### config.mk
export PLATFORM = ihp-sg13g2
export DESIGN_NAME = cardio_feature_loader
export DESIGN_NICKNAME = d
export VERILOG_FILES = /design/src/rtl/cardio_pkg.sv /design/src/rtl/cardio_feature_loader.sv
export SDC_FILE = /design/constraint.sdc
export NUM_CORES = 1
export LEC_CHECK = 0
export ABC_AREA = 1
export BUFFER_PORTS_ARGS = -buffer_cell sg13g2_buf_2
export CORE_MARGIN = 24
export CORE_UTILIZATION = 50
export DETAILED_ROUTE_END_ITERATION = 6
export GPL_ROUTABILITY_DRIVEN = 0
export PLACE_DENSITY = 0.9
export SLEW_MARGIN = 20
export SYNTH_ARGS = -nofsm -noshare
export SYNTH_HDL_FRONTEND = slang
export SYNTH_SLANG_ARGS = --single-unit
### constraint.sdc
create_clock -name clk -period 3.82 [get_ports clk]
set_clock_uncertainty 0.15 [all_clocks]
set_input_delay 0.191 -clock clk [delete_from_list [all_inputs] [get_ports clk]]
set_output_delay 0.191 -clock clk [all_outputs]
set_load 0.1 [all_outputs]
### src/rtl/cardio_pkg.sv
// rtl/cardio_pkg.sv - shared widths and state encoding for the Cardio feature loader
package cardio_pkg;

  localparam int NUM_FEAT = 21;
  localparam int FEAT_W   = 4;
  localparam int CLS_W    = 2;
  localparam int PRED_W   = 63;

  localparam int CNT_W    = $clog2(NUM_FEAT);
  localparam int INP_W    = NUM_FEAT * FEAT_W;
  localparam int SET_W    = 4;

  typedef enum logic [1:0] {
    LOAD,
    SETTLE,
    HOLD
  } state_t;

endpackage

### src/rtl/cardio_feature_loader.sv
// rtl/cardio_feature_loader.sv - streams 21 features into the MLP input bus and returns its result
module cardio_feature_loader
  import cardio_pkg::*;
#(
  parameter int SETTLE_CYCLES = 1
) (
  input  logic              clk,
  input  logic              rst,
  input  logic              s_valid,
  output logic              s_ready,
  input  logic [FEAT_W-1:0] s_feat,
  input  logic              s_last,
  output logic [INP_W-1:0]  cls_inp,
  input  logic [CLS_W-1:0]  cls_out,
  input  logic [PRED_W-1:0] cls_predo,
  output logic              m_valid,
  input  logic              m_ready,
  output logic [CLS_W-1:0]  m_class,
  output logic [PRED_W-1:0] m_scores,
  output logic              err
);

  localparam logic [SET_W-1:0] SETTLE_LIM = SET_W'(SETTLE_CYCLES);
  localparam logic [CNT_W-1:0] LAST_IDX   = CNT_W'(NUM_FEAT - 1);

  state_t            state;
  logic [CNT_W-1:0]  cnt;
  logic [SET_W-1:0]  settle_cnt;
  logic              accept;

  // Features are only taken while loading; the classifier input is frozen otherwise.
  assign s_ready = (state == LOAD);
  assign accept  = s_valid && s_ready;

  // Frame assembly, settle wait and result hand-off.
  always_ff @(posedge clk or posedge rst) begin
    if (rst) begin
      state      <= LOAD;
      cnt        <= '0;
      settle_cnt <= '0;
      cls_inp    <= '0;
      m_valid    <= 1'b0;
      m_class    <= '0;
      m_scores   <= '0;
      err        <= 1'b0;
    end else begin
      err <= 1'b0;
      case (state)
        LOAD: begin
          if (accept) begin
            for (int k = 0; k < NUM_FEAT; k++) begin
              if (cnt == CNT_W'(k)) begin
                cls_inp[k*FEAT_W +: FEAT_W] <= s_feat;
              end
            end
            if (cnt == LAST_IDX && s_last) begin
              state      <= SETTLE;
              settle_cnt <= '0;
            end else if (cnt == LAST_IDX || s_last) begin
              // Short or overlong frame: drop it, stale slots get overwritten next frame.
              err <= 1'b1;
              cnt <= '0;
            end else begin
              cnt <= cnt + CNT_W'(1);
            end
          end
        end
        SETTLE: begin
          settle_cnt <= settle_cnt + SET_W'(1);
          if (settle_cnt + SET_W'(1) == SETTLE_LIM) begin
            m_class  <= cls_out;
            m_scores <= cls_predo;
            m_valid  <= 1'b1;
            state    <= HOLD;
          end
        end
        HOLD: begin
          if (m_ready) begin
            m_valid <= 1'b0;
            cnt     <= '0;
            state   <= LOAD;
          end
        end
        default: begin
          state <= LOAD;
        end
      endcase
    end
  end

endmodule
== Word-level counts from Yosys, hierarchy flattened ==
Cells that the tools add are included.
Operators by class
  reductions and logical operators: 34
  multiply operators: 0
  magnitude comparators: 0
  divide/modulo/power cells: 0
  shifts and indexed selects: 0
  bitwise gates (word level): 0
  multiplexer cells: 20
  equal/unequal tests: 28
  add/sub/neg operators: 2
Operators by type and width (number)
  AND reduction 3 bit: 23
  == test 5 x 4 -> 1 bit, second input constant: 8
  == test 5 bit, second input constant: 5
  == test 5 x 3 -> 1 bit, second input constant: 4
  two-way mux 5 bit: 4
  == test 5 x 2 -> 1 bit, second input constant: 2
  one-hot mux 5 bit (2 select lines): 1
  two-way mux 2 bit: 4
  two-way mux 4 bit: 2
  one-hot mux 4 bit (2 select lines): 1
  AND reduction 4 bit: 2
  two-way mux 1 bit: 6
  inequality test 2 bit, second input constant: 3
  one-hot mux 2 bit (3 select lines): 1
  nonzero test 2 bit: 3
  adder 5 x 1 -> 5 bit, second input constant: 1
  == test 5 x 1 -> 1 bit, second input constant: 1
  logical NOT 5 bit: 1
  adder 4 x 1 -> 4 bit, second input constant: 1
  == test 4 x 1 -> 1 bit, second input constant: 1
  inequality test 2 x 1 -> 1 bit, second input constant: 2
  == test 2 x 1 -> 1 bit, second input constant: 1
  == test 2 bit, second input constant: 1
  logical AND 1 bit: 2
  other kinds (4): 4
Storage, ports and cells
  bits in read-only memories: 0
  latch bits: 0
  logic and storage cells: 112
  output and inout port bits: 152
  bits of input ports: 74
  register bits: 162
  bits in writable memories: 0
  memories: 0

== Logic depth before layout (Yosys ltp) ==
Gate-level depths: netlist (run 1).
  depth in word-level cells: 6
  depth in mapped cells: 10
  mapped depth without buffers: 9

== Least setup slack after synthesis (run 1) ==
OpenSTA, ideal clock, no wires.
  path type: reg2reg
  from: reg state[1]
  to: reg cls_inp[1]
  required time: 3544 ps
  cell stages (with the launch flop): 9
  arrival: 1270 ps
  path slack: 2273 ps
  library setup time: 126 ps
  path buffers: 2
  period minus slack after synthesis: 1547 ps
  cells stage by stage: dfrbpq_1 > nor2_2 > nand2_2 > nor2_2 > buf_8 > nand3_1 > buf_4 > nand2_1 > o21ai_1
On the way
  word-level cells in the longest chain between the ends: 3
RTL lines
  start: declaration: RTL line cardio_feature_loader.sv:26  | state_t state;
  start signal: assignment: RTL line cardio_feature_loader.sv:38  | state <= LOAD;
  start signal: assignment: RTL line cardio_feature_loader.sv:57  | state <= SETTLE;
  start signal: assignment: RTL line cardio_feature_loader.sv:74  | state <= HOLD;
  logical NOT 2 bit *: RTL line cardio_feature_loader.sv:32  | assign s_ready = (state == LOAD);
  named net s_ready: RTL line cardio_feature_loader.sv:10  | output logic s_ready,
  logical AND 1 bit: RTL line cardio_feature_loader.sv:33  | assign accept = s_valid && s_ready;
  AND reduction 3 bit (no line) *
  end signal: indexed assignment: RTL line cardio_feature_loader.sv:53  | cls_inp[k*FEAT_W +: FEAT_W] <= s_feat;
  end: declaration: RTL line cardio_feature_loader.sv:13  | output logic [INP_W-1:0] cls_inp,
The timed path passes the listed nets; every way through them passes the cells marked *.
A chain may end at the register's enable or synchronous reset.

== Final worst setup path (run 1) ==
  from: reg settle_cnt[1]
  to: reg m_scores[17]
On the way
  word-level cells in the longest chain between the ends: 3
RTL lines
  start: declaration: RTL line cardio_feature_loader.sv:28  | logic [SET_W-1:0] settle_cnt;
  start signal: assignment: RTL line cardio_feature_loader.sv:69  | settle_cnt <= settle_cnt + SET_W'(1);
  adder 4 x 1 -> 4 bit: RTL line cardio_feature_loader.sv:70  | if (settle_cnt + SET_W'(1) == SETTLE_LIM) begin
  == test 4 x 1 -> 1 bit: RTL line cardio_feature_loader.sv:70
  AND reduction 2 bit (no line)
  end signal: assignment: RTL line cardio_feature_loader.sv:72  | m_scores <= cls_predo;
  end: declaration: RTL line cardio_feature_loader.sv:19  | output logic [PRED_W-1:0] m_scores,
Every way passes these cells.

==> results of run 1 <==
-- cell families after synthesis --
logic type             share of synthesized area
AO/OA/AOI/OAI                              0.114
XOR/XNOR                                 0.00236
AND/OR/NAND/NOR                            0.158
buffers and inverters                     0.0793
flip-flops                                 0.646
-- timing repair --
action / in CTS / in global routing
hold buffers: 74 / 0
setup buffers: 0 / 0
endpoints found under the hold margin: 90 / 0
-- placed cells by master, fill, tap and decap left out --
cell type,Yosys,routed
buf_2,11,225
nand2_1,184,184
dfrbpq_1,162,162
o21ai_1,149,149
inv_1,86,88
dlygate4sd3_1,0,74
buf_1,6,56
buf_8,2,33
nand3_1,19,19
buf_16,0,16
nor2_1,13,13
nand2_2,12,12
nor2_2,8,8
a21oi_1,6,6
nor2b_1,5,5
nand2b_1,2,2
nor3_1,2,2
xnor2_1,2,2
inv_4,1,1
nor3_2,1,1
nor2b_2,1,1
nand3b_1,1,1
-- worst max-delay path by stage --
stage / slack [ns] / end / from / cells past startpoint
after floorplan: 0.51 / cls_inp[0] / rst / 1
after global placement: 2.20 / cls_inp[1] / rst / 7
after detailed placement: 2.14 / m_class[0] / settle_cnt[0] / 10
after CTS: 2.12 / m_scores[17] / settle_cnt[0] / 9
after global routing: 1.87 / m_scores[17] / settle_cnt[1] / 9
final: 1.98 / m_scores[17] / settle_cnt[1] / 9
-- layout make-up --
type                       count  area, µm²
multi-input combinational    405       3380
clock inverter                 2       10.9
inverter                      87        479
clock buffer                  49       1500
timing repair buffer         355       3660
fill                         960       6700
sequential                   162       7940
-- per-layer routing --
metal | share of wire | up-vias
Metal2 | 0.57 | 3046
Metal1 | - | 3062
Metal4 | 0.077 | 0
Metal3 | 0.35 | 303
Metal5 | 0 | -
-- flip-flops by register name, summed over array words and instances, names as in the netlist --
signal      flops
cls_inp        84
m_scores       63
cnt             5
settle_cnt      4
m_class         2
state           2
err             1
m_valid         1
-- per-stage QoR --
step            util  instances  setup WS (ns)
4_1_cts        0.717       1060           2.12
3_3_place_gp   0.602        935           2.20
2_1_floorplan      -        694          0.515
6_report       0.717       1060           1.98
3_5_place_dp   0.602        935           2.14
5_1_grt        0.717       1060           1.87
-- worst min-delay path: cells and delay by family (launching register included) --
kind	cells	cell delay, ns
AOI/OAI and AO/OA	1	0.04
DFF	1	0.17
and+or+nand+nor	1	0.04
-- where the power goes --
part / switching [mW] / internal (mW) / total (mW)
clock: 0.567 / 1.24 / 1.81
combinational: 0.504 / 0.156 / 0.660
sequential: 0.0415 / 2.34 / 2.38
total: 1.11 / 3.74 / 4.85
==> results_dict.tcl, run 1 <==
set metrics [dict create \
    status "complete, but fails checks" \
    failed_checks "max-fanout violations" \
    synth_top_area_share 0.646 \
    path_clk_slew_ns 0.03 \
    area.growth.synth_to_final_pct 38.0 \
    metal3_length_mm 11.7 \
    placed_area_mm2 0.0142 \
    crit_slowest_cell "nand2b_1" \
    grt_max_degree 17 \
    cp_common_cell "buf_1" \
    maxCapViolCount 0 \
    cp-start-kind "flip-flop" \
    path_cells "nor2_1 -> nand3_1 -> nand2b_1 -> buf_1 -> buf_1 -> buf_1 -> buf_1 -> buf_1 -> o21ai_1" \
    setup_violations 0 \
    dieArea_mm2 0.0419 \
    max_stage_delay_ns 0.21 \
    final_net_count 1134 \
    ys_seq_elements 162 \
    yosysMostFrequentCell "nand2_1" \
    grtUsagemetal2 0.302 \
    yosys_warnings 1 \
    rrSetupSlack_ns 1.98 \
    synth_nets 768 \
    numCtsBuffers 49 \
    cpLargestDelayFamily "buffers and inverters" \
    layout-drive-gt1-share 0.280 \
    use_metal3 0.128 \
    hold_viol 0 \
    hpwl_mm 22.8 \
    h-tree-depth 5 \
    p_per_area_mw_per_mm2 286 \
    vias 6411 \
    hold_class "reg2reg" \
    ios 226 \
    ant_nets 0 \
    grt_pass1_vias 5978 \
    top_usage_layer "Metal2" \
    fmax_mhz 543 \
    crit_buf_inv 5 \
    wl_metal4_mm 2.56 \
    fin_total_pwr_mw 4.85 \
    vias_per_cell 6.05 \
    max-vdd-ir-drop_mv 2.10 \
    core_mm2 0.0237 \
    crit_fanout 7 \
    hold_ws_ns 0.136 \
    drc 0 \
    synth-main-ff-cell "dfrbpq_1" \
    r2r_cells 9 \
    n_antenna_cell 0 \
    rsz0062_at_grt "no" \
    hp-start "m_scores[4]" \
    finalCritPeriodShare 0.482 \
    p_leak_nw 587 \
    wl_per_cell_um 31.2 \
    fp.dieH_um 205 \
    num_rows 40 \
    cp.arrival_ns 1.92 \
    r2r-end "m_scores[17]" \
    start_util 0.519 \
    insertion_delay_ns 0.37 \
    critPathRequiredTime_ns 3.90 \
    synth_area_leaders "dfrbpq_1 65%, o21ai_1 11%, nand2_1 11%" \
    synth-seq-area-share 0.646 \
    postSynthAreaPerCell_um2 17.7 \
    netlist_top_cells_count "184 x nand2_1, 162 x dfrbpq_1, 149 x o21ai_1, 86 x inv_1, 19 x nand3_1" \
    drt-initial-drc-count 452 \
    ys_types 22 \
    synth_top_cell_by_area "dfrbpq_1" \
    synth.cell_area_mm2 0.0123 \
    fp.dieW_um 205 \
    drv_slew 0 \
    hold-path-cell-count 2 \
    drt_wl_total_mm 33.1 \
    fin_tns_setup_ns 0 \
    wl_metal2_mm 18.9 \
    ctsRootBufferMaster "buf_8" \
    tapCellCount 0 \
    grt_util_metal4 0.00997 \
    post_cts_resized 0 \
    grt_pass1_wl_mm 48.6 \
    post-route-min-period_ns 1.84 \
    grtUsageTotal 0.105 \
    drv_fanout 1 \
    reg2reg_from "settle_cnt[1]" \
    design_area_mm2 0.0170 \
    cts_tree "built" \
    end_kind "flip-flop" \
    synthCells 694 \
    min_to "m_scores[4]" \
    crit_type "reg2reg" \
    antenna_found_initial 0 \
    io_buffers 225 \
    slew_headroom 0.847 \
    overflow 0 \
    cts_sinks 162 \
    worst_pin_slew_ns 0.383 \
    clock_path_buffers 3 \
    dr.pass1.iters 5 \
]
No activity file was read; power rests on OpenSTA's default activity.
==> inputs of run 2 (changes only) <==
Clock period 3.82 ns to 1.83 ns, I/O delays scaled along.
==> run 2 against run 1 <==
Compared with the run above:
- the run still ends with max-fanout violations unresolved
- clock power grew 110%
- critical path depth shrank 3
- die area is the same
- fmax grew 12%
- final area grew 0.25%
- flip-flop and latch count is the same
- utilization grew 0.18 points
- cell count grew 0.38%
- worst hold slack lost 0.0064 ns
- sequential power grew 110%
- wire length grew 0.56%
- register-to-register slack lost 1.8 ns
- critical endpoint is now cls_inp[4]
==> results_dict.tcl, run 2 (synthesized netlist as in run 1, its figures left out) <==
set metrics [dict create \
    fmax_mhz 606 \
    layout-drive-gt1-share 0.284 \
    slew_headroom 0.858 \
    path_clk_slew_ns 0.03 \
    io_buffers 225 \
    post-cts-setup-buffers 0 \
    rsz0062_at_grt "no" \
    final_cell_mix "229 x buf_2, 184 x nand2_1, 162 x dfrbpq_1, 149 x o21ai_1, 87 x inv_1" \
    drv_fanout 1 \
    status "complete, but fails checks" \
    end_kind "flip-flop" \
    p_seq_frac 0.489 \
    top_usage_layer "Metal2" \
    cp-start-kind "flip-flop" \
    post_cts_resized 0 \
    max-vdd-ir-drop_mv 5.71 \
    core_mm2 0.0237 \
    critPathRequiredTime_ns 1.90 \
    combPwrFrac 0.137 \
    post-route-min-period_ns 1.65 \
    dieArea_mm2 0.0419 \
    wl_per_cell_um 31.3 \
    placed_area_mm2 0.0143 \
    cp.arrival_ns 1.72 \
    fin_tns_setup_ns 0 \
    vias 6397 \
    use_metal3 0.130 \
    hold_class "in2reg" \
    swShare 0.232 \
    cts_sinks 162 \
    n_antenna_cell 0 \
    antenna_found_initial 0 \
    cts_tree "built" \
    finalCritPeriodShare 0.901 \
    setup_violations 0 \
    drv_slew 0 \
    overflow 0 \
    tapCellCount 0 \
    crit_type "reg2reg" \
    largest_reg_flops 84 \
    drc 0 \
    grt_pass1_vias 6138 \
    hpwl_mm 22.6 \
    grt_util_metal4 0.00850 \
    area.growth.synth_to_final_pct 38.4 \
    clkPwrFrac 0.374 \
    drt-initial-drc-count 697 \
    grt_max_degree 17 \
    dr.pass1.iters 5 \
    insertion_delay_ns 0.37 \
    crit_fanout 8 \
    grt_pass1_wl_mm 48.5 \
    numCtsBuffers 49 \
    fp.dieW_um 205 \
    maxCapViolCount 0 \
    p_int_mw 7.80 \
    hold_viol 0 \
    ant_nets 0 \
    h-tree-depth 5 \
    reg_top3 "cls_inp: 84 flops, m_scores: 63 flops, cnt: 5 flops" \
    drt_wl_total_mm 33.3 \
    cts_hold_buf 74 \
    ios 226 \
    power_switching_mw 2.36 \
    num_rows 40 \
    worst_pin_slew_ns 0.356 \
    layout_commonest_cell "buf_2" \
    ctsRootBufferMaster "buf_8" \
    start_util 0.519 \
    clock_path_buffers 3 \
    p_per_area_mw_per_mm2 598 \
    vias_per_cell 6.01 \
    failed_checks "max-fanout violations" \
    grtUsageTotal 0.104 \
    fp.dieH_um 205 \
    grtUsagemetal2 0.298 \
    top_register "cls_inp" \
    design_area_mm2 0.0170 \
    final_net_count 1138 \
    p_leak_nw 589 \
]
==> run 2: layer usage <==
| layer | up-vias | wire length [µm] |
|---|---|---|
| Metal5 | - | 12 |
| Metal4 | 2 | 2540 |
| Metal3 | 314 | 11800 |
| Metal2 | 3016 | 19000 |
| Metal1 | 3065 | - |
==> run 2: layout make-up <==
class | count | area (µm²)
multi-input combinational | 405 | 3380
sequential | 162 | 7940
clock inverter | 2 | 10.9
clock buffer | 49 | 1500
inverter | 87 | 484
fill | 948 | 6650
timing repair buffer | 359 | 3690
==> run 2: worst paths after layout <==
check                      slack (ns)           end          start  depth (start not counted)
setup / recovery                 0.18    cls_inp[4]       state[1]                          6
hold / removal                   0.13  m_scores[21]  cls_predo[21]                          4
setup reg to reg                 0.18    cls_inp[4]       state[1]                          6
hold reg to reg                  0.14   cls_inp[56]    cls_inp[56]                          2
max in group asynchronous        0.78   cls_inp[14]            rst                          6
min in group asynchronous        0.20  m_scores[59]            rst                          3
==> run 2: critical path: stages, from the launching register on <==
cell and delay, ns:
dfrbpq_1 0.21, nor2_2 0.13, nand2_2 0.14, nor2_2 0.18, buf_1 0.19, nand3_1 0.31, o21ai_1 0.20
==> run 2: metrics by stage <==
stage,hold slack [ns],setup slack (ns),power (mW),cells,util
floorplan,0.0239,0.283,5.96,694,-
global placement,0.107,0.358,6.25,939,0.604
detailed placement,0.112,0.266,6.28,939,0.604
CTS,0.110,0.230,10.1,1064,0.719
global route,0.117,0.0764,10.4,1064,0.719
finish,0.130,0.181,10.2,1064,0.719
==> run 2: power by group through the flow <==
stage / clock [mW] / sequential (mW) / combinational (mW)
after floorplan: 0 / 5.73 / 0.228
after global placement: 0 / 5.00 / 1.25
after detailed placement: 0 / 5.00 / 1.28
after CTS: 3.78 / 4.97 / 1.38
after global routing: 3.96 / 4.99 / 1.45
final: 3.80 / 4.97 / 1.39
==> inputs of run 3 (changes only) <==
==> constraint.sdc (replaced) <==
create_clock -name clk -period 1.83 [get_ports clk]
set_clock_uncertainty 0.15 [all_clocks]
set_input_delay 0.2745 -clock clk [delete_from_list [all_inputs] [get_ports clk]]
set_output_delay 0.2745 -clock clk [all_outputs]
set_load 0.1 [all_outputs]
==> run 3 against run 2 <==
Compared with the run above:
- the run still ends with max-fanout violations unresolved
- first-iteration DRC count is 12% lower
- setup slack improved by 0.0039 ns
- total power down 0.51%
- sequential share of layout area up 0.17 points
- flip-flop and latch count unchanged
- combinational power barely moved
- clock-buffer cell count did not move
- fmax up 0.24%
- wire length shrank 2.5%
- critical endpoint is now cls_inp[16]
- largest cell class unchanged
==> results_dict.tcl, run 3 (synthesized netlist as in run 1, its figures left out) <==
set metrics [dict create \
    status "complete, but fails checks" \
    failed_checks "max-fanout violations" \
    hold_viol 0 \
    layout_commonest_cell "buf_2" \
    final_cell_mix "227 x buf_2, 184 x nand2_1, 162 x dfrbpq_1, 149 x o21ai_1, 87 x inv_1" \
    swShare 0.229 \
    fp.dieH_um 205 \
    grt_pass1_wl_mm 47.7 \
    fin_total_pwr_mw 10.1 \
    h-tree-depth 5 \
    cp-start-kind "flip-flop" \
    grtUsagemetal2 0.296 \
    numCtsBuffers 49 \
    cts_hold_buf 69 \
    critPathRequiredTime_ns 1.89 \
    top_usage_layer "Metal2" \
    grtUsageTotal 0.102 \
    end_kind "flip-flop" \
    largest_reg_flops 84 \
    clock_path_buffers 3 \
    ant_nets 0 \
    insertion_delay_ns 0.37 \
    rsz0062_at_grt "no" \
    grt_max_degree 17 \
    post-cts-setup-buffers 0 \
    top_register "cls_inp" \
    path_clk_slew_ns 0.03 \
    reg_top3 "cls_inp: 84 flops, m_scores: 63 flops, cnt: 5 flops" \
    vias 6349 \
    drv_slew 0 \
    worst_pin_slew_ns 0.345 \
    metal3_length_mm 11.3 \
    n_antenna_cell 0 \
    dr.pass1.iters 5 \
    hpwl_mm 22.6 \
    tapCellCount 0 \
    max-vdd-ir-drop_mv 9.51 \
    post-route-min-period_ns 1.65 \
    combPwrFrac 0.136 \
    ios 226 \
    vias_per_cell 5.98 \
    post_cts_resized 0 \
    layout-drive-gt1-share 0.282 \
    place_inst 942 \
    slew_headroom 0.863 \
    stdcell_count 1062 \
    ctsRootBufferMaster "buf_8" \
    drv_fanout 1 \
    p_leak_nw 589 \
    cts_tree "built" \
    crit_type "reg2reg" \
    use_metal3 0.126 \
    final_net_count 1136 \
    antenna_found_initial 0 \
    grt_pass1_vias 6021 \
    setup_violations 0 \
    start_util 0.519 \
    cts_sinks 162 \
    power_switching_mw 2.32 \
    finalCritPeriodShare 0.899 \
    placed_area_mm2 0.0143 \
    drt_wl_total_mm 32.4 \
    io_buffers 225 \
    design_area_mm2 0.0169 \
    clkPwrFrac 0.372 \
    wl_per_cell_um 30.6 \
    overflow 0 \
    fin_tns_setup_ns 0 \
    fp.dieW_um 205 \
    fmax_mhz 608 \
    num_rows 40 \
    area.growth.synth_to_final_pct 37.9 \
    p_per_area_mw_per_mm2 597 \
    p_int_mw 7.80 \
    wl_metal2_mm 18.8 \
    hold_class "in2reg" \
    p_seq_frac 0.492 \
    drt-initial-drc-count 612 \
    maxCapViolCount 0 \
    core_mm2 0.0237 \
    drc 0 \
    cp.arrival_ns 1.70 \
    wl_metal4_mm 2.42 \
    grt_util_metal4 0.00630 \
    crit_fanout 8 \
    dieArea_mm2 0.0419 \
]
-- run 3: cell types whose count changed in the layout (fill, tap and decap cells not counted) --
cell | previous run | this run
buf_1 | 56 | 61
buf_2 | 229 | 227
dlygate4sd3_1 | 74 | 69
-- run 3: worst paths after layout --
| check | slack, ns | startpoint | cells past startpoint | endpoint |
|---|---|---|---|---|
| max | 0.18 | state[1] | 6 | cls_inp[16] |
| min | 0.08 | s_feat[2] | 3 | cls_inp[14] |
| max reg2reg | 0.18 | state[1] | 6 | cls_inp[16] |
| min reg2reg | 0.13 | m_scores[40] | 2 | m_scores[40] |
| max in group asynchronous | 1.00 | rst | 4 | cls_inp[47] |
| min in group asynchronous | 0.11 | rst | 3 | m_scores[55] |
-- run 3: power groups by stage --
stage | clock, mW | combinational [mW] | sequential (mW)
after floorplan | 0 | 0.228 | 5.73
after global placement | 0 | 1.26 | 5.00
after detailed placement | 0 | 1.27 | 5.00
after CTS | 3.76 | 1.38 | 4.98
after global routing | 3.95 | 1.44 | 4.99
final | 3.76 | 1.37 | 4.97
-- run 3: worst max-delay path, cell delays in order (launching register included) --
cell	delay [ns]
dfrbpq_1	0.20
nor2_2	0.13
nand2_2	0.15
nor2_2	0.19
buf_2	0.18
nand3_1	0.27
o21ai_1	0.23
-- run 3: cell type report --
cell class	count	area, µm²
repair buffers	357	3630
clock buffers	49	1500
clock inverters	2	10.9
inverters	87	484
fillers	954	6720
flip-flops and latches	162	7940
multi-input cells	405	3380
-- run 3: routing by layer --
layer,vias to the layer above,part of all wire
Metal1,3057,-
Metal2,2981,0.58
Metal3,311,0.35
Metal4,0,0.074
Metal5,-,0
-- run 3: per-stage QoR --
stage          hold slack, ns   util  setup WS [ns]
2_1_floorplan           0.116      -          0.283
3_3_place_gp            0.126  0.604          0.402
3_5_place_dp            0.130  0.604          0.299
4_1_cts                0.0519  0.716          0.215
5_1_grt                0.0584  0.716         0.0642
6_report               0.0823  0.716          0.184
